Note: the PDK is modified. The flow below ran on ASAP7 with modified .lib files, in which the cells' delays, pin capacitances and power were randomly rescaled. The results are therefore not those of the original ASAP7. The other PDK files (.lef, .gds, wire RC) are unchanged.

$ cat src/rtl/boot_loader.sv
// Serial program loader: parses a count/payload/checksum byte stream, writes the
// payload into main memory word by word, and releases the core only on a verified image.
module boot_loader #(
  parameter int                      ADDRESS_BITS = 16,
  parameter logic [ADDRESS_BITS-1:0] BASE_ADDR    = '0,
  parameter int unsigned             MAX_WORDS    = 2**(ADDRESS_BITS-2)
) (
  input  logic                    clock,
  input  logic                    reset,
  input  logic [7:0]              rx_data,
  input  logic                    rx_valid,
  output logic                    rx_ready,
  output logic                    mem_wEn,
  output logic [ADDRESS_BITS-1:0] mem_address,
  output logic [31:0]             mem_write_data,
  output logic                    core_reset,
  output logic                    done,
  output logic                    error,
  output logic [ADDRESS_BITS-1:0] words_loaded
);

  typedef enum logic [2:0] {
    HDR,
    DATA,
    WRITE,
    CHECK,
    RUN,
    ERR
  } state_t;

  localparam logic [32:0] MAX_WORDS_EXT = 33'(MAX_WORDS);

  state_t      state;
  logic [1:0]  byte_idx;
  logic [23:0] byte_shift;
  logic [31:0] n_words;
  logic [31:0] checksum;

  logic        transfer;
  logic        last_byte;
  logic [31:0] word_in;

  // The fourth byte is merged straight from rx_data so each field is acted on
  // in the same cycle its last byte arrives.
  assign transfer  = rx_valid && rx_ready;
  assign last_byte = transfer && (byte_idx == 2'd3);
  assign word_in   = {rx_data, byte_shift};

  // NOTE: every register here uses <= so all updates land together on the edge;
  // the reset branch clears every register, so nothing powers up undefined.
  always_ff @(posedge clock) begin
    if (reset) begin
      state          <= HDR;
      byte_idx       <= 2'd0;
      byte_shift     <= '0;
      n_words        <= '0;
      checksum       <= '0;
      rx_ready       <= 1'b0;
      mem_wEn        <= 1'b0;
      mem_address    <= BASE_ADDR;
      mem_write_data <= '0;
      core_reset     <= 1'b1;
      done           <= 1'b0;
      error          <= 1'b0;
      words_loaded   <= '0;
    end else begin
      mem_wEn <= 1'b0;

      if (transfer) begin
        byte_shift <= {rx_data, byte_shift[23:8]};
        byte_idx   <= byte_idx + 2'd1;
      end

      case (state)
        HDR: begin
          rx_ready <= 1'b1;
          if (last_byte) begin
            n_words <= word_in;
            if ({1'b0, word_in} > MAX_WORDS_EXT) begin
              state    <= ERR;
              error    <= 1'b1;
              rx_ready <= 1'b0;
            end else if (word_in == 32'd0) begin
              state <= CHECK;
            end else begin
              state <= DATA;
            end
          end
        end

        DATA: begin
          rx_ready <= 1'b1;
          if (last_byte) begin
            state          <= WRITE;
            rx_ready       <= 1'b0;
            mem_wEn        <= 1'b1;
            mem_address    <= BASE_ADDR + {words_loaded[ADDRESS_BITS-3:0], 2'b00};
            mem_write_data <= word_in;
          end
        end

        WRITE: begin
          checksum     <= checksum ^ mem_write_data;
          words_loaded <= words_loaded + ADDRESS_BITS'(1);
          rx_ready     <= 1'b1;
          if (32'(words_loaded) + 32'd1 == n_words) begin
            state <= CHECK;
          end else begin
            state <= DATA;
          end
        end

        CHECK: begin
          rx_ready <= 1'b1;
          if (last_byte) begin
            rx_ready <= 1'b0;
            if (word_in == checksum) begin
              state      <= RUN;
              core_reset <= 1'b0;
              done       <= 1'b1;
            end else begin
              state <= ERR;
              error <= 1'b1;
            end
          end
        end

        RUN: begin
          rx_ready   <= 1'b0;
          core_reset <= 1'b0;
          done       <= 1'b1;
        end

        ERR: begin
          rx_ready   <= 1'b0;
          core_reset <= 1'b1;
          error      <= 1'b1;
        end

        default: begin
          state    <= ERR;
          rx_ready <= 1'b0;
          error    <= 1'b1;
        end
      endcase
    end
  end

endmodule
$ cat config.mk
export PLATFORM = asap7
export DESIGN_NAME = boot_loader
export DESIGN_NICKNAME = d
export VERILOG_FILES = /design/src/rtl/boot_loader.sv
export SDC_FILE = /design/constraint.sdc
export NUM_CORES = 1
export LEC_CHECK = 0
export BUFFER_PORTS_ARGS = -buffer_cell BUFx2_ASAP7_75t_R
export CAP_MARGIN = 20
export CORE_ASPECT_RATIO = 0.9
export CORE_MARGIN = 1.5
export CORE_UTILIZATION = 40
export CORNER = TC
export CTS_BUF_LIST = BUFx4_ASAP7_75t_R
export DETAILED_ROUTE_END_ITERATION = 8
export PLACE_DENSITY = 0.63
export SLEW_MARGIN = 10
export SYNTH_ARGS = -nofsm -noshare
export SYNTH_HDL_FRONTEND = slang
export SYNTH_SLANG_ARGS = --single-unit
export TC_NLDM_LIB_FILES = /design/modified/asap7sc7p5t_AO_RVT_TT_nldm_211120.lib /design/modified/asap7sc7p5t_INVBUF_RVT_TT_nldm_220122.lib /design/modified/asap7sc7p5t_OA_RVT_TT_nldm_211120.lib /design/modified/asap7sc7p5t_SIMPLE_RVT_TT_nldm_211120.lib /design/modified/asap7sc7p5t_SEQ_RVT_TT_nldm_220123.lib
$ cat constraint.sdc
# times in ps, capacitances in fF
create_clock -name clock -period 580 [get_ports clock]
set_input_delay 116 -clock clock [delete_from_list [all_inputs] [get_ports clock]]
set_output_delay 116 -clock clock [all_outputs]
set_load 10 [all_outputs]
$ cat asap7_excerpts/config.mk
# From asap7/config.mk (excerpt)
# A value set with ?= is a default, which the design's own settings replace.
export DONT_USE_CELLS          = *x1p*_ASAP7* *xp*_ASAP7*
export DONT_USE_CELLS          += SDF* ICG*
export MIN_ROUTING_LAYER       ?= M2
export MIN_CLK_ROUTING_LAYER   ?= M4
export MAX_ROUTING_LAYER       ?= M7
$ cat asap7_excerpts/tech.lef
# From asap7/lef/asap7_tech_1x_201209.lef (excerpt)
LAYER M2
  TYPE ROUTING ;
  DIRECTION HORIZONTAL ;
  WIDTH 0.018 ;
  PITCH 0.045 0.036 ;
END M2
LAYER M3
  TYPE ROUTING ;
  DIRECTION VERTICAL ;
  PITCH 0.036 ;
  WIDTH 0.018 ;
END M3
LAYER M4
  TYPE ROUTING ;
  DIRECTION HORIZONTAL ;
  PITCH 0.048 ;
  WIDTH 0.024 ;
END M4
LAYER M5
  TYPE ROUTING ;
  DIRECTION VERTICAL ;
  PITCH 0.048 ;
  WIDTH 0.024 ;
END M5
LAYER M6
  TYPE ROUTING ;
  DIRECTION HORIZONTAL ;
  PITCH 0.064 ;
  WIDTH 0.032 ;
END M6
LAYER M7
  TYPE ROUTING ;
  DIRECTION VERTICAL ;
  PITCH 0.064 ;
  WIDTH 0.032 ;
  TYPE ROUTING ;
  DIRECTION VERTICAL ;
END M7
# From asap7/lef/asap7sc7p5t_28_R_1x_220121a.lef (excerpt)
SITE asap7sc7p5t
  CLASS CORE ;
  SIZE 0.054 BY 0.270 ;
END asap7sc7p5t
$ cat asap7_excerpts/setRC.tcl
# From asap7/setRC.tcl (excerpt)
# Resistance in kohm and capacitance in fF, per um of wire. Final timing uses extracted values instead.
set_layer_rc -layer M2 -resistance 4.62311E-02 -capacitance 1.84542E-01
set_layer_rc -layer M3 -resistance 3.63251E-02 -capacitance 1.53955E-01
set_layer_rc -layer M4 -resistance 2.03083E-02 -capacitance 1.89434E-01
set_layer_rc -layer M5 -resistance 1.93005E-02 -capacitance 1.71593E-01
set_layer_rc -layer M6 -resistance 1.18619E-02 -capacitance 1.76146E-01
set_layer_rc -layer M7 -resistance 1.25311E-02 -capacitance 1.47030E-01
set_wire_rc -signal -resistance 3.23151E-02 -capacitance 1.73323E-01
set_wire_rc -clock -resistance 5.13971E-02 -capacitance 1.44549E-01
$ cat asap7_excerpts/modified/cells.lib
/* modified .lib: these are not the original PDK's values */
/* Excerpt of the modified library that the flow read. Cells: for some kinds of gate, the type with
   the most instances after synthesis (run 1). It also covers part of the worst setup path after
   synthesis (run 1). Delay tables are given for some arcs of that path, cut to the rows and columns
   near its slews and loads. Further tables are examples, with their first few index points only.
   Units and nominal conditions, the same in each file, are given once. Other cells, attributes and
   tables are omitted. */
/* /design/modified/asap7sc7p5t_AO_RVT_TT_nldm_211120.lib (modified) */
library (asap7sc7p5t_AO_RVT_TT_nldm_211120) {
  delay_model : table_lookup;
  capacitive_load_unit (1,ff);
  leakage_power_unit : "1pW";
  time_unit : "1ps";
  voltage_unit : "1V";
  nom_voltage : 0.7;
  lu_table_template (delay_template_7x7_x1) {
    variable_1 : input_net_transition;
    variable_2 : total_output_net_capacitance;
  }
  cell (AO21x1_ASAP7_75t_R) {
    area : 0.08748;
    leakage_power () {
      value : 94.6397;
    }
    pin (Y) {
      direction : output;
      function : "(A1 * A2) + (B)";
    }
    pin (A1) {
      direction : input;
      capacitance : 0.711712;
    }
    pin (A2) {
      direction : input;
      capacitance : 0.729626;
    }
    pin (B) {
      direction : input;
      capacitance : 0.730543;
    }
  }
  cell (AO31x2_ASAP7_75t_R) {
    area : 0.23328;
    pin (Y) {
      direction : output;
      function : "(A1 * A2 * A3) + (B)";
      timing () {
        related_pin : "A3";
        timing_sense : positive_unate;
        timing_type : combinational;
        cell_rise (delay_template_7x7_x1) {
          index_1 ("10, 20");
          index_2 ("1.44, 2.88");
          values ( \
            "19.3605, 22.5588", \
            "20.8887, 24.0719" \
          );
        }
      }
    }
    pin (A1) {
      direction : input;
      capacitance : 1.41768;
    }
    pin (A2) {
      direction : input;
      capacitance : 1.3196;
    }
    pin (A3) {
      direction : input;
      capacitance : 1.30643;
    }
    pin (B) {
      direction : input;
      capacitance : 1.16707;
    }
  }
}
/* /design/modified/asap7sc7p5t_INVBUF_RVT_TT_nldm_220122.lib (modified) */
library (asap7sc7p5t_INVBUF_RVT_TT_nldm_211120) {
  lu_table_template (delay_template_7x7_x1) {
    variable_1 : input_net_transition;
    variable_2 : total_output_net_capacitance;
  }
  cell (BUFx2_ASAP7_75t_R) {
    area : 0.0729;
    leakage_power () {
      value : 73.67;
    }
    pin (Y) {
      direction : output;
      function : "A";
    }
    pin (A) {
      direction : input;
      capacitance : 0.523593;
    }
  }
  cell (BUFx3_ASAP7_75t_R) {
    area : 0.08748;
    pin (Y) {
      direction : output;
      function : "A";
      timing () {
        related_pin : "A";
        timing_sense : positive_unate;
        timing_type : combinational;
        cell_fall (delay_template_7x7_x1) {
          index_1 ("5, 10, 20");
          index_2 ("2.88, 5.76, 11.52, 23.04");
          values ( \
            "13.2067, 15.8378, 20.4928, 29.3754", \
            "14.3965, 17.0265, 21.6973, 30.5855", \
            "16.9655, 19.581, 24.1333, 33.0133" \
          );
        }
      }
    }
    pin (A) {
      direction : input;
      capacitance : 0.616998;
    }
  }
  cell (INVx1_ASAP7_75t_R) {
    area : 0.04374;
    leakage_power () {
      value : 31.2069;
    }
    pin (Y) {
      direction : output;
      function : "!A";
    }
    pin (A) {
      direction : input;
      capacitance : 0.805906;
    }
  }
  cell (INVx3_ASAP7_75t_R) {
    area : 0.0729;
    pin (Y) {
      direction : output;
      function : "!A";
      timing () {
        related_pin : "A";
        timing_sense : negative_unate;
        timing_type : combinational;
        cell_rise (delay_template_7x7_x1) {
          index_1 ("5, 10, 20");
          index_2 ("1.44, 2.88, 5.76");
          values ( \
            "3.91533, 5.29484, 7.92638", \
            "5.06537, 6.55001, 9.19722", \
            "6.72504, 8.70311, 11.7927" \
          );
        }
      }
    }
    pin (A) {
      direction : input;
      capacitance : 2.29692;
    }
  }
}
/* /design/modified/asap7sc7p5t_OA_RVT_TT_nldm_211120.lib (modified) */
library (asap7sc7p5t_OA_RVT_TT_nldm_211120) {
  lu_table_template (delay_template_7x7_x1) {
    variable_1 : input_net_transition;
    variable_2 : total_output_net_capacitance;
  }
  power_lut_template (power_template_7x7_x1) {
    variable_1 : input_transition_time;
    variable_2 : total_output_net_capacitance;
  }
  cell (OA211x2_ASAP7_75t_R) {
    area : 0.11664;
    leakage_power () {
      value : 137.848;
    }
    pin (Y) {
      direction : output;
      function : "(A1 * B * C) + (A2 * B * C)";
      timing () {
        related_pin : "A1";
        timing_sense : positive_unate;
        timing_type : combinational;
        cell_rise (delay_template_7x7_x1) {
          index_1 ("5, 10");
          index_2 ("1.44, 2.88, 5.76");
          values ( \
            "21.6208, 25.0617, 30.8065", \
            "22.7789, 26.224, 31.9621" \
          );
        }
      }
      internal_power () {
        related_pin : "C";
        when : "(!A1 * A2 * B)";
        rise_power (power_template_7x7_x1) {
          index_1 ("5, 10");
          index_2 ("1.44, 2.88, 5.76");
          values ( \
            "0.173328, 0.179022, 0.186296", \
            "0.171513, 0.177335, 0.185108" \
          );
        }
      }
    }
    pin (A1) {
      direction : input;
      capacitance : 0.47833;
    }
    pin (A2) {
      direction : input;
      capacitance : 0.50657;
    }
    pin (B) {
      direction : input;
      capacitance : 0.385936;
    }
    pin (C) {
      direction : input;
      capacitance : 0.396365;
    }
  }
}
/* /design/modified/asap7sc7p5t_SIMPLE_RVT_TT_nldm_211120.lib (modified) */
library (asap7sc7p5t_SIMPLE_RVT_TT_nldm_211120) {
  lu_table_template (delay_template_7x7_x1) {
    variable_1 : input_net_transition;
    variable_2 : total_output_net_capacitance;
  }
  power_lut_template (power_template_7x7_x1) {
    variable_1 : input_transition_time;
    variable_2 : total_output_net_capacitance;
  }
  cell (AND3x1_ASAP7_75t_R) {
    area : 0.08748;
    leakage_power () {
      value : 68.5168;
    }
    pin (Y) {
      direction : output;
      function : "(A * B * C)";
    }
    pin (A) {
      direction : input;
      capacitance : 0.607448;
    }
    pin (B) {
      direction : input;
      capacitance : 0.569605;
    }
    pin (C) {
      direction : input;
      capacitance : 0.568859;
    }
  }
  cell (AND4x1_ASAP7_75t_R) {
    area : 0.10206;
    pin (Y) {
      direction : output;
      function : "(A * B * C * D)";
      timing () {
        related_pin : "C";
        timing_sense : positive_unate;
        timing_type : combinational;
        cell_rise (delay_template_7x7_x1) {
          index_1 ("5, 10, 20");
          index_2 ("0.72, 1.44, 2.88");
          values ( \
            "28.8315, 32.9516, 39.8596", \
            "29.8475, 33.9551, 40.8666", \
            "31.6532, 35.7583, 42.663" \
          );
        }
      }
    }
    pin (A) {
      direction : input;
      capacitance : 0.612459;
    }
    pin (B) {
      direction : input;
      capacitance : 0.569097;
    }
    pin (C) {
      direction : input;
      capacitance : 0.565783;
    }
    pin (D) {
      direction : input;
      capacitance : 0.584812;
    }
  }
  cell (AND5x1_ASAP7_75t_R) {
    area : 0.11664;
    pin (Y) {
      direction : output;
      function : "(A * B * C * D * E)";
      timing () {
        related_pin : "D";
        timing_sense : positive_unate;
        timing_type : combinational;
        cell_rise (delay_template_7x7_x1) {
          index_1 ("5, 10, 20");
          index_2 ("5.76, 11.52");
          values ( \
            "59.5425, 82.8366", \
            "60.6283, 83.9235", \
            "62.4123, 85.7181" \
          );
        }
      }
    }
    pin (A) {
      direction : input;
      capacitance : 0.530918;
    }
    pin (B) {
      direction : input;
      capacitance : 0.481692;
    }
    pin (C) {
      direction : input;
      capacitance : 0.480736;
    }
    pin (D) {
      direction : input;
      capacitance : 0.482218;
    }
    pin (E) {
      direction : input;
      capacitance : 0.520175;
    }
  }
  cell (AND5x2_ASAP7_75t_R) {
    area : 0.2916;
    pin (Y) {
      direction : output;
      function : "(A * B * C * D * E)";
      timing () {
        related_pin : "E";
        timing_sense : positive_unate;
        timing_type : combinational;
        cell_rise (delay_template_7x7_x1) {
          index_1 ("10, 20, 40");
          index_2 ("5.76, 11.52");
          values ( \
            "50.3089, 63.3024", \
            "52.1817, 65.1761", \
            "55.1754, 68.1619" \
          );
        }
      }
    }
    pin (A) {
      direction : input;
      capacitance : 1.02734;
    }
    pin (B) {
      direction : input;
      capacitance : 0.97744;
    }
    pin (C) {
      direction : input;
      capacitance : 1.00715;
    }
    pin (D) {
      direction : input;
      capacitance : 0.976047;
    }
    pin (E) {
      direction : input;
      capacitance : 0.962982;
    }
  }
  cell (NAND2x1_ASAP7_75t_R) {
    area : 0.08748;
    leakage_power () {
      value : 77.5502;
    }
    pin (Y) {
      direction : output;
      function : "(!A) + (!B)";
      timing () {
        related_pin : "A";
        timing_sense : negative_unate;
        timing_type : combinational;
        cell_rise (delay_template_7x7_x1) {
          index_1 ("5, 10, 20");
          index_2 ("0.72, 1.44");
          values ( \
            "8.09414, 10.4062", \
            "9.43215, 11.8201", \
            "12.2855, 14.6285" \
          );
        }
      }
      internal_power () {
        related_pin : "B";
        rise_power (power_template_7x7_x1) {
          index_1 ("5, 10");
          index_2 ("0.72, 1.44, 2.88");
          values ( \
            "0.205529, 0.213704, 0.220326", \
            "0.197443, 0.203849, 0.211258" \
          );
        }
      }
    }
    pin (A) {
      direction : input;
      capacitance : 1.25753;
    }
    pin (B) {
      direction : input;
      capacitance : 1.25772;
    }
  }
  cell (NOR2x1_ASAP7_75t_R) {
    area : 0.08748;
    leakage_power () {
      value : 38.5695;
    }
    pin (Y) {
      direction : output;
      function : "(!A * !B)";
      timing () {
        related_pin : "A";
        timing_sense : negative_unate;
        timing_type : combinational;
        cell_rise (delay_template_7x7_x1) {
          index_1 ("5, 10");
          index_2 ("0.72, 1.44");
          values ( \
            "6.93212, 9.02769", \
            "8.05518, 10.1673" \
          );
        }
      }
    }
    pin (A) {
      direction : input;
      capacitance : 0.851156;
    }
    pin (B) {
      direction : input;
      capacitance : 0.864603;
    }
  }
  cell (OR3x1_ASAP7_75t_R) {
    area : 0.08748;
    leakage_power () {
      value : 47.4175;
    }
    pin (Y) {
      direction : output;
      function : "(A) + (B) + (C)";
      timing () {
        related_pin : "A";
        timing_sense : positive_unate;
        timing_type : combinational;
        cell_rise (delay_template_7x7_x1) {
          index_1 ("5, 10, 20");
          index_2 ("0.72, 1.44, 2.88");
          values ( \
            "9.31329, 11.4555, 15.5265", \
            "10.4863, 12.6244, 16.7019", \
            "12.4988, 14.6421, 18.724" \
          );
        }
      }
    }
    pin (A) {
      direction : input;
      capacitance : 0.644745;
    }
    pin (B) {
      direction : input;
      capacitance : 0.602838;
    }
    pin (C) {
      direction : input;
      capacitance : 0.603149;
    }
  }
  cell (TIELOx1_ASAP7_75t_R) {
    area : 0.04374;
    leakage_power () {
      value : 0.794683;
    }
    pin (L) {
      direction : output;
      function : "0";
    }
  }
  cell (XOR2x2_ASAP7_75t_R) {
    area : 0.16038;
    leakage_power () {
      value : 107.683;
    }
    pin (Y) {
      direction : output;
      function : "(A * !B) + (!A * B)";
      timing () {
        related_pin : "A";
        timing_sense : positive_unate;
        timing_type : combinational;
        when : "!B";
        cell_rise (delay_template_7x7_x1) {
          index_1 ("5, 10, 20");
          index_2 ("1.44, 2.88, 5.76");
          values ( \
            "16.798, 19.6469, 24.5294", \
            "17.6777, 20.5247, 25.4071", \
            "19.3088, 22.1425, 27.0079" \
          );
        }
      }
    }
    pin (A) {
      direction : input;
      capacitance : 0.893212;
    }
    pin (B) {
      direction : input;
      capacitance : 0.94287;
    }
  }
}
/* /design/modified/asap7sc7p5t_SEQ_RVT_TT_nldm_220123.lib (modified) */
library (asap7sc7p5t_SEQ_RVT_TT_nldm_220123) {
  lu_table_template (delay_template_7x7) {
    variable_1 : input_net_transition;
    variable_2 : total_output_net_capacitance;
  }
  power_lut_template (passive_power_template_7x1) {
    variable_1 : input_transition_time;
  }
  cell (DFFHQNx1_ASAP7_75t_R) {
    area : 0.2916;
    leakage_power () {
      value : 206.763;
    }
    pin (QN) {
      direction : output;
      function : "IQN";
      timing () {
        related_pin : "CLK";
        timing_sense : non_unate;
        timing_type : rising_edge;
        cell_rise (delay_template_7x7) {
          index_1 ("5, 10");
          index_2 ("0.72, 1.44, 2.88");
          values ( \
            "37.0396, 40.8892, 47.159", \
            "38.4029, 42.2569, 48.528" \
          );
        }
      }
    }
    pin (CLK) {
      direction : input;
      capacitance : 0.579178;
      internal_power () {
        when : "(!D * !QN)";
        fall_power (passive_power_template_7x1) {
          index_1 ("5, 10, 20");
          values ( \
            "0.556622, 0.553293, 0.547571" \
          );
        }
      }
    }
    pin (D) {
      direction : input;
      capacitance : 0.681763;
    }
    ff (IQN,IQNN) {
      clocked_on : "CLK";
      next_state : "!D";
    }
  }
}
(results with the modified .lib)
Word level (Yosys, flattened, before mapping)
Index checks and enable logic that the tools add are counted.
{"block": "word_totals", "ff_bits": 160, "latchBits": 0, "mem_bits_rw": 0, "mem_bits_ro": 0, "output_inout_bits": 69, "n_memories": 0}
{"block": "op_classes", "n_addsub": 3, "multipliers": 0, "n_div": 0, "magnitude_cmp": 1, "eq_ne": 14, "shifts": 0, "mux": 24, "n_bitwise": 4, "n_reduce_logical": 16}
{"cell": "== test 17 x 32 -> 1 bit", "count": 1}
{"cell": "== test 32 bit", "count": 1}
{"cell": "greater-than comparator 32 x 15 -> 1 bit (second input constant)", "count": 1}
{"cell": "zero test 32 bit", "count": 1}
{"cell": "bitwise XOR 32 bit", "count": 1}
{"cell": "adder 16 x 1 -> 17 bit (second input constant)", "count": 1}
{"cell": "adder 16 x 1 -> 16 bit (second input constant)", "count": 1}
{"cell": "one-hot mux 3 bit (5 select lines)", "count": 1}
{"cell": "two-way mux 1 bit", "count": 13}
{"cell": "two-way mux 3 bit", "count": 4}
{"cell": "!= test 2 bit (second input constant)", "count": 6}
{"cell": "one-hot mux 1 bit (3 select lines)", "count": 3}
{"cell": "== test 3 x 2 -> 1 bit (second input constant)", "count": 2}
{"cell": "== test 3 bit (second input constant)", "count": 2}
{"cell": "AND reduction 3 bit", "count": 2}
{"cell": "OR reduction 2 bit", "count": 3}
{"cell": "AND reduction 5 bit", "count": 1}
{"cell": "two-way mux 2 bit", "count": 2}
{"cell": "AND reduction 2 bit", "count": 2}
{"cell": "AND reduction 4 bit", "count": 1}
{"cell": "== test 3 x 1 -> 1 bit (second input constant)", "count": 1}
{"cell": "zero test 3 bit", "count": 1}
{"cell": "NOT 1 bit", "count": 3}
{"cell": "nonzero test 3 bit", "count": 1}
{"cell": "6 further kinds", "count": 7}

Depth between registers and ports, before layout
Gate-level depths: netlist (run 1).
{"block": "logic_depth", "ltp_word": 5, "depth_mapped": 10}

Worst setup path after synthesis (run 1)
OpenSTA, ideal clock, no wires.
{"block": "synth_timing", "path_kind": "input -> register", "start": "input port reset", "end": "register state[1]", "setup_ps": 14.4, "t_arrival_ps": 317.6, "path_slack_ps": 247.9, "cell_stages": 7, "n_path_buf": 1, "path_cell_list": "BUFx3 -> INVx3 -> AND5x1 -> AND4x1 -> AND5x1 -> AND5x2 -> AO31x2"}
{"element": "start: declaration", "line_no": "9", "text": "input logic reset,"}
{"element": "end signal: assignment", "line_no": "53", "text": "state <= HDR;"}
{"element": "end signal: assignment", "line_no": "80", "text": "state <= ERR;"}
{"element": "end signal: assignment", "line_no": "84", "text": "state <= CHECK;"}
{"element": "end: declaration", "line_no": "33", "text": "state_t state;"}

Worst setup path after layout (run 1)
{"block": "layout_timing", "start": "register rx_ready", "end": "register mem_write_data[9]"}
{"block": "layout_via", "elab_chain_len": 3}
{"element": "start: declaration", "line_no": "12", "text": "output logic rx_ready,"}
{"element": "start signal: assignment", "line_no": "58", "text": "rx_ready <= 1'b0;"}
{"element": "start signal: assignment", "line_no": "76", "text": "rx_ready <= 1'b1;"}
{"element": "start signal: assignment", "line_no": "82", "text": "rx_ready <= 1'b0;"}
{"element": "logical AND 1 bit", "line_no": "45", "text": "assign transfer = rx_valid && rx_ready;"}
{"element": "logical AND 1 bit", "line_no": "46", "text": "assign last_byte = transfer && (byte_idx == 2'd3);"}
{"element": "AND reduction 2 bit (no source line)"}
{"element": "end signal: assignment", "line_no": "98", "text": "mem_write_data <= word_in;"}
{"element": "end: declaration", "line_no": "15", "text": "output logic [31:0] mem_write_data,"}
No other way between the ends.
A chain may end at the register's enable or synchronous reset.

Cells and area after synthesis (run 1), for the excerpt's cell types
{"lib_cell": "DFFHQNx1", "count": 160, "area_um2": 46.656}
{"lib_cell": "OA211x2", "count": 107, "area_um2": 12.480}
{"lib_cell": "INVx1", "count": 100, "area_um2": 4.374}
{"lib_cell": "NAND2x1", "count": 83, "area_um2": 7.261}
{"lib_cell": "BUFx2", "count": 59, "area_um2": 4.301}
{"lib_cell": "OR3x1", "count": 55, "area_um2": 4.811}
{"lib_cell": "AND3x1", "count": 42, "area_um2": 3.674}
{"lib_cell": "XOR2x2", "count": 33, "area_um2": 5.293}
{"lib_cell": "AO21x1", "count": 16, "area_um2": 1.400}
{"lib_cell": "NOR2x1", "count": 12, "area_um2": 1.050}
{"lib_cell": "AND4x1", "count": 10, "area_um2": 1.021}
{"lib_cell": "BUFx3", "count": 6, "area_um2": 0.525}
{"lib_cell": "AND5x1", "count": 5, "area_um2": 0.583}
{"lib_cell": "AND5x2", "count": 1, "area_um2": 0.292}
{"lib_cell": "AO31x2", "count": 1, "area_um2": 0.233}
{"lib_cell": "INVx3", "count": 1, "area_um2": 0.073}
{"lib_cell": "TIELOx1", "count": 1, "area_um2": 0.044}
{"lib_cell": "types not in the excerpt (17)", "count": 147, "area_um2": 17.729}
{"lib_cell": "all cells", "count": 839, "area_um2": 111.799}

Cell delays on the worst setup path before layout (run 1)
OpenSTA, ideal clock, no wires.
{"block": "synth_path_start", "path_kind": "input -> register", "port_arrival_ps": 116.0}
{"lib_cell": "BUFx3", "arc": "A to Y", "edge_in_out": "fall to fall", "in_slew_ps": 0.0, "output_load_fF": 10.24, "cell_delay_ps": 18.3}
{"lib_cell": "INVx3", "arc": "A to Y", "edge_in_out": "fall to rise", "in_slew_ps": 19.0, "output_load_fF": 5.19, "cell_delay_ps": 10.9}
{"lib_cell": "AND5x1", "arc": "D to Y", "edge_in_out": "rise to rise", "in_slew_ps": 13.5, "output_load_fF": 0.57, "cell_delay_ps": 40.2}
{"lib_cell": "AND4x1", "arc": "C to Y", "edge_in_out": "rise to rise", "in_slew_ps": 15.3, "output_load_fF": 0.52, "cell_delay_ps": 29.7}
{"lib_cell": "AND5x1", "arc": "E to Y", "edge_in_out": "rise to rise", "in_slew_ps": 12.8, "output_load_fF": 0.96, "cell_delay_ps": 42.0}
{"lib_cell": "AND5x2", "arc": "E to Y", "edge_in_out": "rise to rise", "in_slew_ps": 18.6, "output_load_fF": 1.31, "cell_delay_ps": 41.9}
{"lib_cell": "AO31x2", "arc": "A3 to Y", "edge_in_out": "rise to rise", "in_slew_ps": 16.1, "output_load_fF": 0.68, "cell_delay_ps": 18.6}
{"block": "synth_capture", "t_arrival_ps": 317.6, "required_time_ps": 565.6, "path_slack_ps": 247.9}

(results with the modified .lib)
==> flow_summary.yaml, run 1 <==
route:
  wl_m4_um: 158
  ant_nets: 0
  route.m3.wl_um: 1000
  vias: 7347
  drc: 0
  firstDrtPassIters: 4
  wl_m2_um: 1020
  vias_per_cell: 7.33
  avgRoutedWirePerCell_um: 2.25
  drtIter0Drc: 258
  wl_um: 2260
sta:
  finalCritPeriodShare: 0.619
  fmaxAchievable_mhz: 2790
  fin_skew_ps: 4.92
  rsz0062_at_grt: "no"
  min_period_ps: 359
  worstMarginPinSlew_ps: 206
  slew_headroom: 0.356
  finalSetupTns_ps: 0
  final-setup-viol-count: 0
  hold_violations: 0
  slew_violations: 0
logic_synthesis:
  synth_top_cells_by_count: "DFFHQNx1 (160), OA211x2 (107), INVx1 (100)"
  synth_area_leaders: "DFFHQNx1 (42%), OA211x2 (11%), NAND2x1 (6.5%)"
  yosysTopAreaCellShare: 0.417
  ys_warn_count: 1
  ys_ff_latch: 160
  postSynthAreaPerCell_sq_um: 0.133
  post-synth-top-area-cell: "DFFHQNx1"
  async_reset_ff_frac: 0
  netlist_area_sq_um: 112
  synth_seq_area_share: 0.417
  postSynthCellCount: 839
  yosysMostFrequentCell: "DFFHQNx1"
  synthFlopType: "DFFHQNx1"
  synth_cell_types: 34
clocking:
  path_clk_slew_ps: 22
  hold_buffers: 0
  cts_setup_buffers: 0
  cts_tree: "done"
  cts_sinks: 160
  clock_latency_ps: 55
  cts_root_buffer: "BUFx4"
  ctsHtreeMaxLevel: 4
  clockBufferDepth: 2
  numCtsBuffers: 17
  cts_resized: 0
cells_and_area:
  final_layout_size_suffix_gt1_frac: 0.370
  area_growth_pct: 7.13
  nNetsFinal: 884
  diodes: 0
power_and_ir_drop:
  switching_share: 0.294
  combPwrFrac: 0.059
  vdd_drop_max_mv: 2.01
  power_density_nw_per_um2: 5240
  internal-power_uw: 443
  power_uw: 628
  clockPowerShare: 0.422
  power_frac_seq: 0.520
  switchingPower_uw: 185
  p_leak_uw: 0.0875
grt:
  grt_overflow_total: 0
  grt_max_degree: 109
  grt_use_total: 0.0696
  grt_pass1_wl_um: 3500
  grt_pass1_vias: 6539
floorplan:
  die_height_um: 18.9
  die_w_um: 20.6
  die_area_sq_um: 389
  core_area_sq_um: 276
  rows: 58
  start_util: 0.406
  io_pins: 80
critical_path:
  cp.required_ps: 623
  cp_max_fo: 83
  startpoint_type: "flip-flop"
  worstPathArrival_ps: 401
  endpoint_kind: "flip-flop"
  critPathKind: "reg -> reg"
run:
  cap_violations: 0
placement:
  io_buffers: 77
  place_congestion: 0.563
  post-dp-hpwl_um: 1580
min_path:
  holdCritPathClass: "reg -> reg"
run_status:
  status: "finished, final reports clean"
[final timing paths]
kind / from / to / slack, ps / depth (start not counted)
setup reg to reg: rx_ready$_SDFF_PP0_ / mem_write_data[9]$_SDFFE_PP0P_ / 221 / 6
hold reg to reg: done$_SDFFE_PP0P_ / done$_SDFFE_PP0P_ / 52 / 2
hold / removal: done$_SDFFE_PP0P_ / done$_SDFFE_PP0P_ / 52 / 2
setup / recovery: rx_ready$_SDFF_PP0_ / mem_write_data[9]$_SDFFE_PP0P_ / 221 / 6
[state kept, by name (all words and copies together), names as in the netlist]
signal / cells
error: 1
core_reset: 1
rx_ready: 1
checksum: 32
byte_shift: 24
state: 3
byte_idx: 2
done: 1
mem_write_data: 32
n_words: 32
words_loaded: 16
mem_wEn: 1
mem_address: 14
[through the flow]
stage	instance area, sq um	std cells	util	hold WS (ps)	setup WS, ps
floorplan	112	840	-	50.9	248
global placement	116	970	0.421	52.3	205
detailed placement	116	970	0.421	52.4	200
CTS	120	1002	0.434	52.1	236
global route	120	1002	0.434	53.5	215
finish	120	1002	0.434	51.8	221
[final cells by class]
class                           instances  area [sq um]
Timing Repair Buffer                   81          6.02
Tie cell                                2        0.0875
Clock buffer                           17          1.74
Sequential cell                       160          46.7
Multi-Input combinational cell        510          55.5
Inverter                              101          4.45
Fill cell                            1394           156
Tap cell                              116          3.38
Clock inverter                         15          1.91
[layer usage]
metal | up-vias | global-route usage | share of wire
M6 | 0 | 0 | 0
M7 | - | 0 | 0
M2 | 4023 | 0.176 | 0.45
M5 | 0 | 0.0193 | 0.031
M1 | 2928 | - | -
M3 | 332 | 0.125 | 0.45
M4 | 64 | 0.0210 | 0.070
[critical path: stages, from the launching register on]
cell and delay [ps]:
DFFHQNx1 66, INVx1 49, AND4x1 69, NAND2x1 18, NOR2x1 11, BUFx6f 25, OA211x2 46
[power by group through the flow]
stage                     Clock [uW]  Sequential, uW  Combinational (uW)
after floorplan                    0             337                34.2
after global routing             278             326                38.5
after CTS                        268             326                36.8
final                            265             326                36.8
after detailed placement           0             340                36.7
after global placement             0             340                36.8
[cells in the final DEF, fill, tap and decap left out, types with 3 or more instances in the layout]
master    netlist  final
NAND2x1        83     83
BUFx4           0     17
AOI21x1         3      3
AO32x1          4      4
AO21x1         16     16
OAI21x1        38     38
OA21x2         18     18
NOR2x1         12     12
OR3x1          55     55
AND3x1         42     42
NOR3x1          3      3
BUFx3           6      3
OA211x2       107    107
AND2x2         10     10
XNOR2x2        29     29
INVx3           1      4
OR4x1          16     16
INVx5           0      7
BUFx2          59     77
OR5x1           4      4
AND4x1         10     10
XOR2x2         33     33
AND5x1          5      5
OR2x2          13     13
INVx1         100    101
DFFHQNx1      160    160
[cells by family (layout without fill, tap and decap cells)]
kind of cell / count (synthesis) / count (layout) / synth area share
AOI/OAI and AO/OA: 193 / 193 / 0.198
xor gates and xnor gates: 62 / 62 / 0.0889
buffers and inverters: 168 / 214 / 0.0856
DFF: 160 / 160 / 0.417
other: 1 / 2 / 0.000391
and+or+nand+nor: 255 / 255 / 0.209
No activity file was read; power rests on OpenSTA's default activity.
==> run 2: changes to the inputs <==
==> constraint.sdc (replaced) <==
# times in ps, capacitances in fF
create_clock -name clock -period 350 [get_ports clock]
set_input_delay 70 -clock clock [delete_from_list [all_inputs] [get_ports clock]]
set_output_delay 70 -clock clock [all_outputs]
set_load 10 [all_outputs]
(results with the modified .lib)
==> run 2 against run 1 <==
Effect of this change:
- clock skew barely moved
- flip-flop and latch count did not move
- critical path type unchanged
- final cell count rose by 1.2%
- sequential share of layout area decreased by 0.51 points
- routed wire length rose by 1.6%
- non-clock buffer count rose by 12
- cell area is 1.3% higher
- total power rose by 67%
- sequential power is 65% higher
- highest routed layer unchanged
==> flow_summary.yaml, run 2 (synthesis gave the netlist of run 1 again) <==
run_status:
  status: "finished, final reports clean"
run:
  cap_violations: 0
cells_and_area:
  fin_util: 0.440
  layout_common_cells: "DFFHQNx1 (160), OA211x2 (107), INVx1 (101)"
  area_growth_pct: 8.56
  final_layout_size_suffix_gt1_frac: 0.379
  top_regs: "checksum x32, mem_write_data x32, n_words x32"
  fill_cells: 1400
  nNetsFinal: 896
  final_area_sq_um: 121
  layout_commonest_cell: "DFFHQNx1"
  diodes: 0
sta:
  rsz0062_at_grt: "no"
  slew_headroom: 0.486
  slew_violations: 0
  fmaxAchievable_mhz: 3460
  finalSetupTns_ps: 0
  final-setup-viol-count: 0
  layout_setup_ws_ps: 60.9
  worstMarginPinSlew_ps: 164
  fin_skew_ps: 4.91
  min_period_ps: 289
  finalCritPeriodShare: 0.826
  hold_violations: 0
power_and_ir_drop:
  internal-power_uw: 742
  p_leak_uw: 0.0892
  clockPowerShare: 0.424
  power_uw: 1050
  power_density_nw_per_um2: 8640
  power_frac_seq: 0.514
  switching_share: 0.293
  vdd_drop_max_mv: 3.57
  switchingPower_uw: 307
  combPwrFrac: 0.061
grt:
  grt_use_total: 0.0703
  grt_pass1_vias: 6664
  grt_pass1_wl_um: 3560
  grt_max_degree: 154
  grt_overflow_total: 0
critical_path:
  worstPathArrival_ps: 332
  path_buf_inv: 0
  cp.required_ps: 393
  critPathKind: "reg -> reg"
  crit_family: "simple AND/OR/NAND/NOR gates"
  cp_slowest_stage_delay_ps: 61
  endpoint_kind: "flip-flop"
  crit_chain: "OR5x1, NOR2x1, XNOR2x2, AND5x1, AND5x2, AO31x2"
  critPathSlowestCell: "OR5x1"
  startpoint_type: "flip-flop"
  cp_max_fo: 11
route:
  vias: 7526
  avgRoutedWirePerCell_um: 2.26
  ant_nets: 0
  vias_per_cell: 7.42
  firstDrtPassIters: 4
  drc: 0
  wl_um: 2290
  drtIter0Drc: 204
clocking:
  path_clk_slew_ps: 24
  clockBufferDepth: 2
  hold_buffers: 0
  clock_latency_ps: 54
  numCtsBuffers: 17
  cts_resized: 0
  cts_sinks: 160
  cts_root_buffer: "BUFx4"
  cts_setup_buffers: 0
  ctsHtreeMaxLevel: 4
  cts_tree: "done"
placement:
  post-dp-hpwl_um: 1590
  post-place-ws_ps: 51.6
  place_area_sq_um: 117
  place_congestion: 0.557
  io_buffers: 77
floorplan:
  core_area_sq_um: 276
  start_util: 0.406
  die_w_um: 20.6
  io_pins: 80
  die_area_sq_um: 389
  rows: 58
  die_height_um: 18.9
min_path:
  holdCritPathClass: "in -> reg"
run 2: changes by cell type in the layout (fill, tap and decap cells not counted), moves of 2 or more:
cell,before,now
CKINVDCx5p33,0,2
INVx3,4,1
INVx4,0,2
BUFx3,3,11
BUFx6f,1,4
run 2: cell type report:
type                            count  area [sq um]  share of cell area
Tie cell                            2        0.0875            0.000721
Inverter                          101          4.45              0.0366
Clock inverter                     14          2.06              0.0169
Tap cell                          116          3.38              0.0279
Multi-Input combinational cell    510          55.5               0.458
Timing Repair Buffer               93          7.36              0.0607
Clock buffer                       18          1.84              0.0151
Sequential cell                   160          46.7               0.384
run 2: worst paths after layout:
check	endpoint	from	slack [ps]	cells after the start
worst min-delay path	state[2]$_SDFFE_PP0P_	reset	37	2
worst max-delay path	state[1]$_SDFFE_PP0P_	words_loaded[3]$_SDFFE_PP0P_	61	6
worst min register to register	done$_SDFFE_PP0P_	done$_SDFFE_PP0P_	52	2
worst max register to register	state[1]$_SDFFE_PP0P_	words_loaded[3]$_SDFFE_PP0P_	61	6
run 2: per-stage QoR:
| stage | hold slack [ps] | cells |
|---|---|---|
| after floorplan | 50.9 | 840 |
| after global placement | 52.1 | 982 |
| after detailed placement | 52.4 | 982 |
| after CTS | 35.4 | 1014 |
| after global routing | 34.3 | 1014 |
| final | 36.9 | 1014 |
run 2: power by group through the flow:
stage / combinational (uW) / sequential [uW] / clock (uW)
global route: 67.5 / 540 / 465
CTS: 64.6 / 540 / 449
global placement: 64.3 / 562 / 0
floorplan: 56.6 / 559 / 0
detailed placement: 64.4 / 562 / 0
finish: 64.5 / 539 / 445
run 2: routing by layer:
metal	wire length, um	GRT usage	share of wire	up-vias
M3	1040	0.129	0.45	356
M6	0	0	0	0
M4	167	0.0194	0.073	64
M7	0	0	0	-
M5	62	0.0185	0.027	0
M2	1020	0.178	0.45	4154
M1	-	-	-	2952
run 2: worst reg2reg max path, stage delays in order (launching register included):
cell and delay (ps):
DFFHQNx1 61, OR5x1 62, NOR2x1 34, XNOR2x2 23, AND5x1 37, AND5x2 43
AO31x2 20
==> run 3: changes to the inputs <==
==> constraint.sdc (replaced) <==
# times in ps, capacitances in fF
create_clock -name clock -period 300 [get_ports clock]
set_input_delay 60 -clock clock [delete_from_list [all_inputs] [get_ports clock]]
set_output_delay 60 -clock clock [all_outputs]
set_load 10 [all_outputs]
(results with the modified .lib)
==> run 3 against run 2 <==
Effect of this change:
- flip-flop and latch count did not move
- worst hold slack got worse by 3.2 ps
- utilization rose by 0.30 points
- maximum frequency rose by 6.6%
- sequential share of layout area fell by 0.26 points
- routed wire length rose by 0.48%
- global-route usage barely moved
- first-iteration DRC count rose by 26%
- via count rose by 0.41%
- clock skew rose by 1.2 ps
- die area did not move
==> flow_summary.yaml, run 3 (synthesis gave the netlist of run 1 again) <==
critical_path:
  cp_slowest_stage_delay_ps: 48
  r2r-end: "state[1]$_SDFFE_PP0P_"
  critPathKind: "reg -> reg"
  startpoint_type: "flip-flop"
  rr_worst_depth: 6
  critPathSlowestCell: "DFFHQNx1"
  crit_chain: "AND4x1, AND5x1, AND4x1, AND5x1, AND5x2, AO31x2"
  crit_cells: 6
  crit_end: "state[1]$_SDFFE_PP0P_"
  reg2reg_setup_slack_ps: 29
  crit_family: "simple AND/OR/NAND/NOR gates"
  cp.required_ps: 343
  critPathLaunch: "n_words[29]$_SDFFE_PP0P_"
  reg2reg_from: "n_words[29]$_SDFFE_PP0P_"
  path_buf_inv: 0
  endpoint_kind: "flip-flop"
  cp_max_fo: 2
  worstPathArrival_ps: 314
sta:
  finalSetupTns_ps: 0
  rsz0062_at_grt: "no"
  slew_violations: 0
  hold_violations: 0
  fin_skew_ps: 6.08
  slew_headroom: 0.390
  min_period_ps: 271
  worstMarginPinSlew_ps: 195
  fmaxAchievable_mhz: 3690
  final-setup-viol-count: 0
  fin_hold_ws_ps: 33.7
  finalCritPeriodShare: 0.904
cells_and_area:
  stdcell_count: 1036
  layout_common_cells: "DFFHQNx1 (160), OA211x2 (107), INVx1 (104)"
  diodes: 0
  nNetsFinal: 918
  layout_commonest_cell: "DFFHQNx1"
  final_layout_size_suffix_gt1_frac: 0.390
  area_growth_pct: 9.29
  top_regs: "checksum x32, mem_write_data x32, n_words x32"
floorplan:
  die_area_sq_um: 389
  start_util: 0.406
  io_pins: 80
  core_area_sq_um: 276
  die_w_um: 20.6
  die_height_um: 18.9
  rows: 58
grt:
  grt_max_degree: 154
  grt_use_total: 0.0702
  grt_overflow_total: 0
  grt_pass1_wl_um: 3530
  grt_pass1_vias: 6572
route:
  firstDrtPassIters: 4
  avgRoutedWirePerCell_um: 2.22
  wl_um: 2300
  route.m3.wl_um: 1060
  drc: 0
  ant_nets: 0
  top_layer_used: "M5"
  wl_m2_um: 1040
  vias: 7557
  vias_per_cell: 7.29
  drtIter0Drc: 257
  wl_m4_um: 154
power_and_ir_drop:
  power_density_nw_per_um2: 9610
  p_leak_uw: 0.0908
  vdd_drop_max_mv: 3.82
clocking:
  cts_tree: "done"
  numCtsBuffers: 17
  ctsHtreeMaxLevel: 4
  clock_latency_ps: 56
  clockBufferDepth: 2
  cts_setup_buffers: 0
  path_clk_slew_ps: 22
  hold_buffers: 0
  cts_sinks: 160
  cts_resized: 0
  cts_root_buffer: "BUFx4"
min_path:
  whs_path_depth: 3
  holdCritPathClass: "in -> reg"
run_status:
  status: "finished, final reports clean"
placement:
  post-dp-hpwl_um: 1640
  place_congestion: 0.556
  io_buffers: 77
  place_inst: 1004
run:
  cap_violations: 0
[run 3: worst reg2reg max path: stages (launching register included)]
cell	delay, ps
DFFHQNx1	48
AND4x1	32
AND5x1	43
AND4x1	32
AND5x1	43
AND5x2	43
AO31x2	19
[run 3: worst min-delay path by stage]
| stage | from | to | slack (ps) |
|---|---|---|---|
| 6_report | reset | done$_SDFFE_PP0P_ | 34 |
| 5_1_grt | reset | done$_SDFFE_PP0P_ | 31 |
| 4_1_cts | reset | done$_SDFFE_PP0P_ | 34 |
| 3_5_place_dp | done$_SDFFE_PP0P_ | done$_SDFFE_PP0P_ | 53 |
| 3_3_place_gp | done$_SDFFE_PP0P_ | done$_SDFFE_PP0P_ | 53 |
| 2_1_floorplan | done$_SDFFE_PP0P_ | done$_SDFFE_PP0P_ | 51 |
[run 3: metrics by stage]
step,instance area [sq um],utilization,total power [uW],worst slack [ps]
detailed placement,119,0.433,736,24.7
CTS,122,0.443,1180,28.1
floorplan,112,-,718,23.9
finish,122,0.443,1170,28.8
global route,122,0.443,1200,23.3
global placement,119,0.433,737,30.2
[run 3: report_power, final]
part / total, uW / switching [uW] / internal [uW]
sequential: 626 / 8.47 / 618
combinational: 84.8 / 42.5 / 42.2
clock: 463 / 276 / 187
total: 1170 / 327 / 848
[run 3: metal layers]
layer  global-route usage  vias up
M3                  0.131      341
M7                      0        -
M5                 0.0146        0
M6                      0        0
M1                      -     2996
M2                  0.178     4171
M4                 0.0200       49
[run 3: cell type report]
cell class,count,area [sq um]
fillers,1385,153
multi-input cells,510,55.5
flip-flops and latches,160,46.7
repair buffers,115,9.23
inverters,101,4.45
well taps,116,3.38
clock buffers,17,1.74
clock inverters,15,1.11
tie cells,2,0.0875
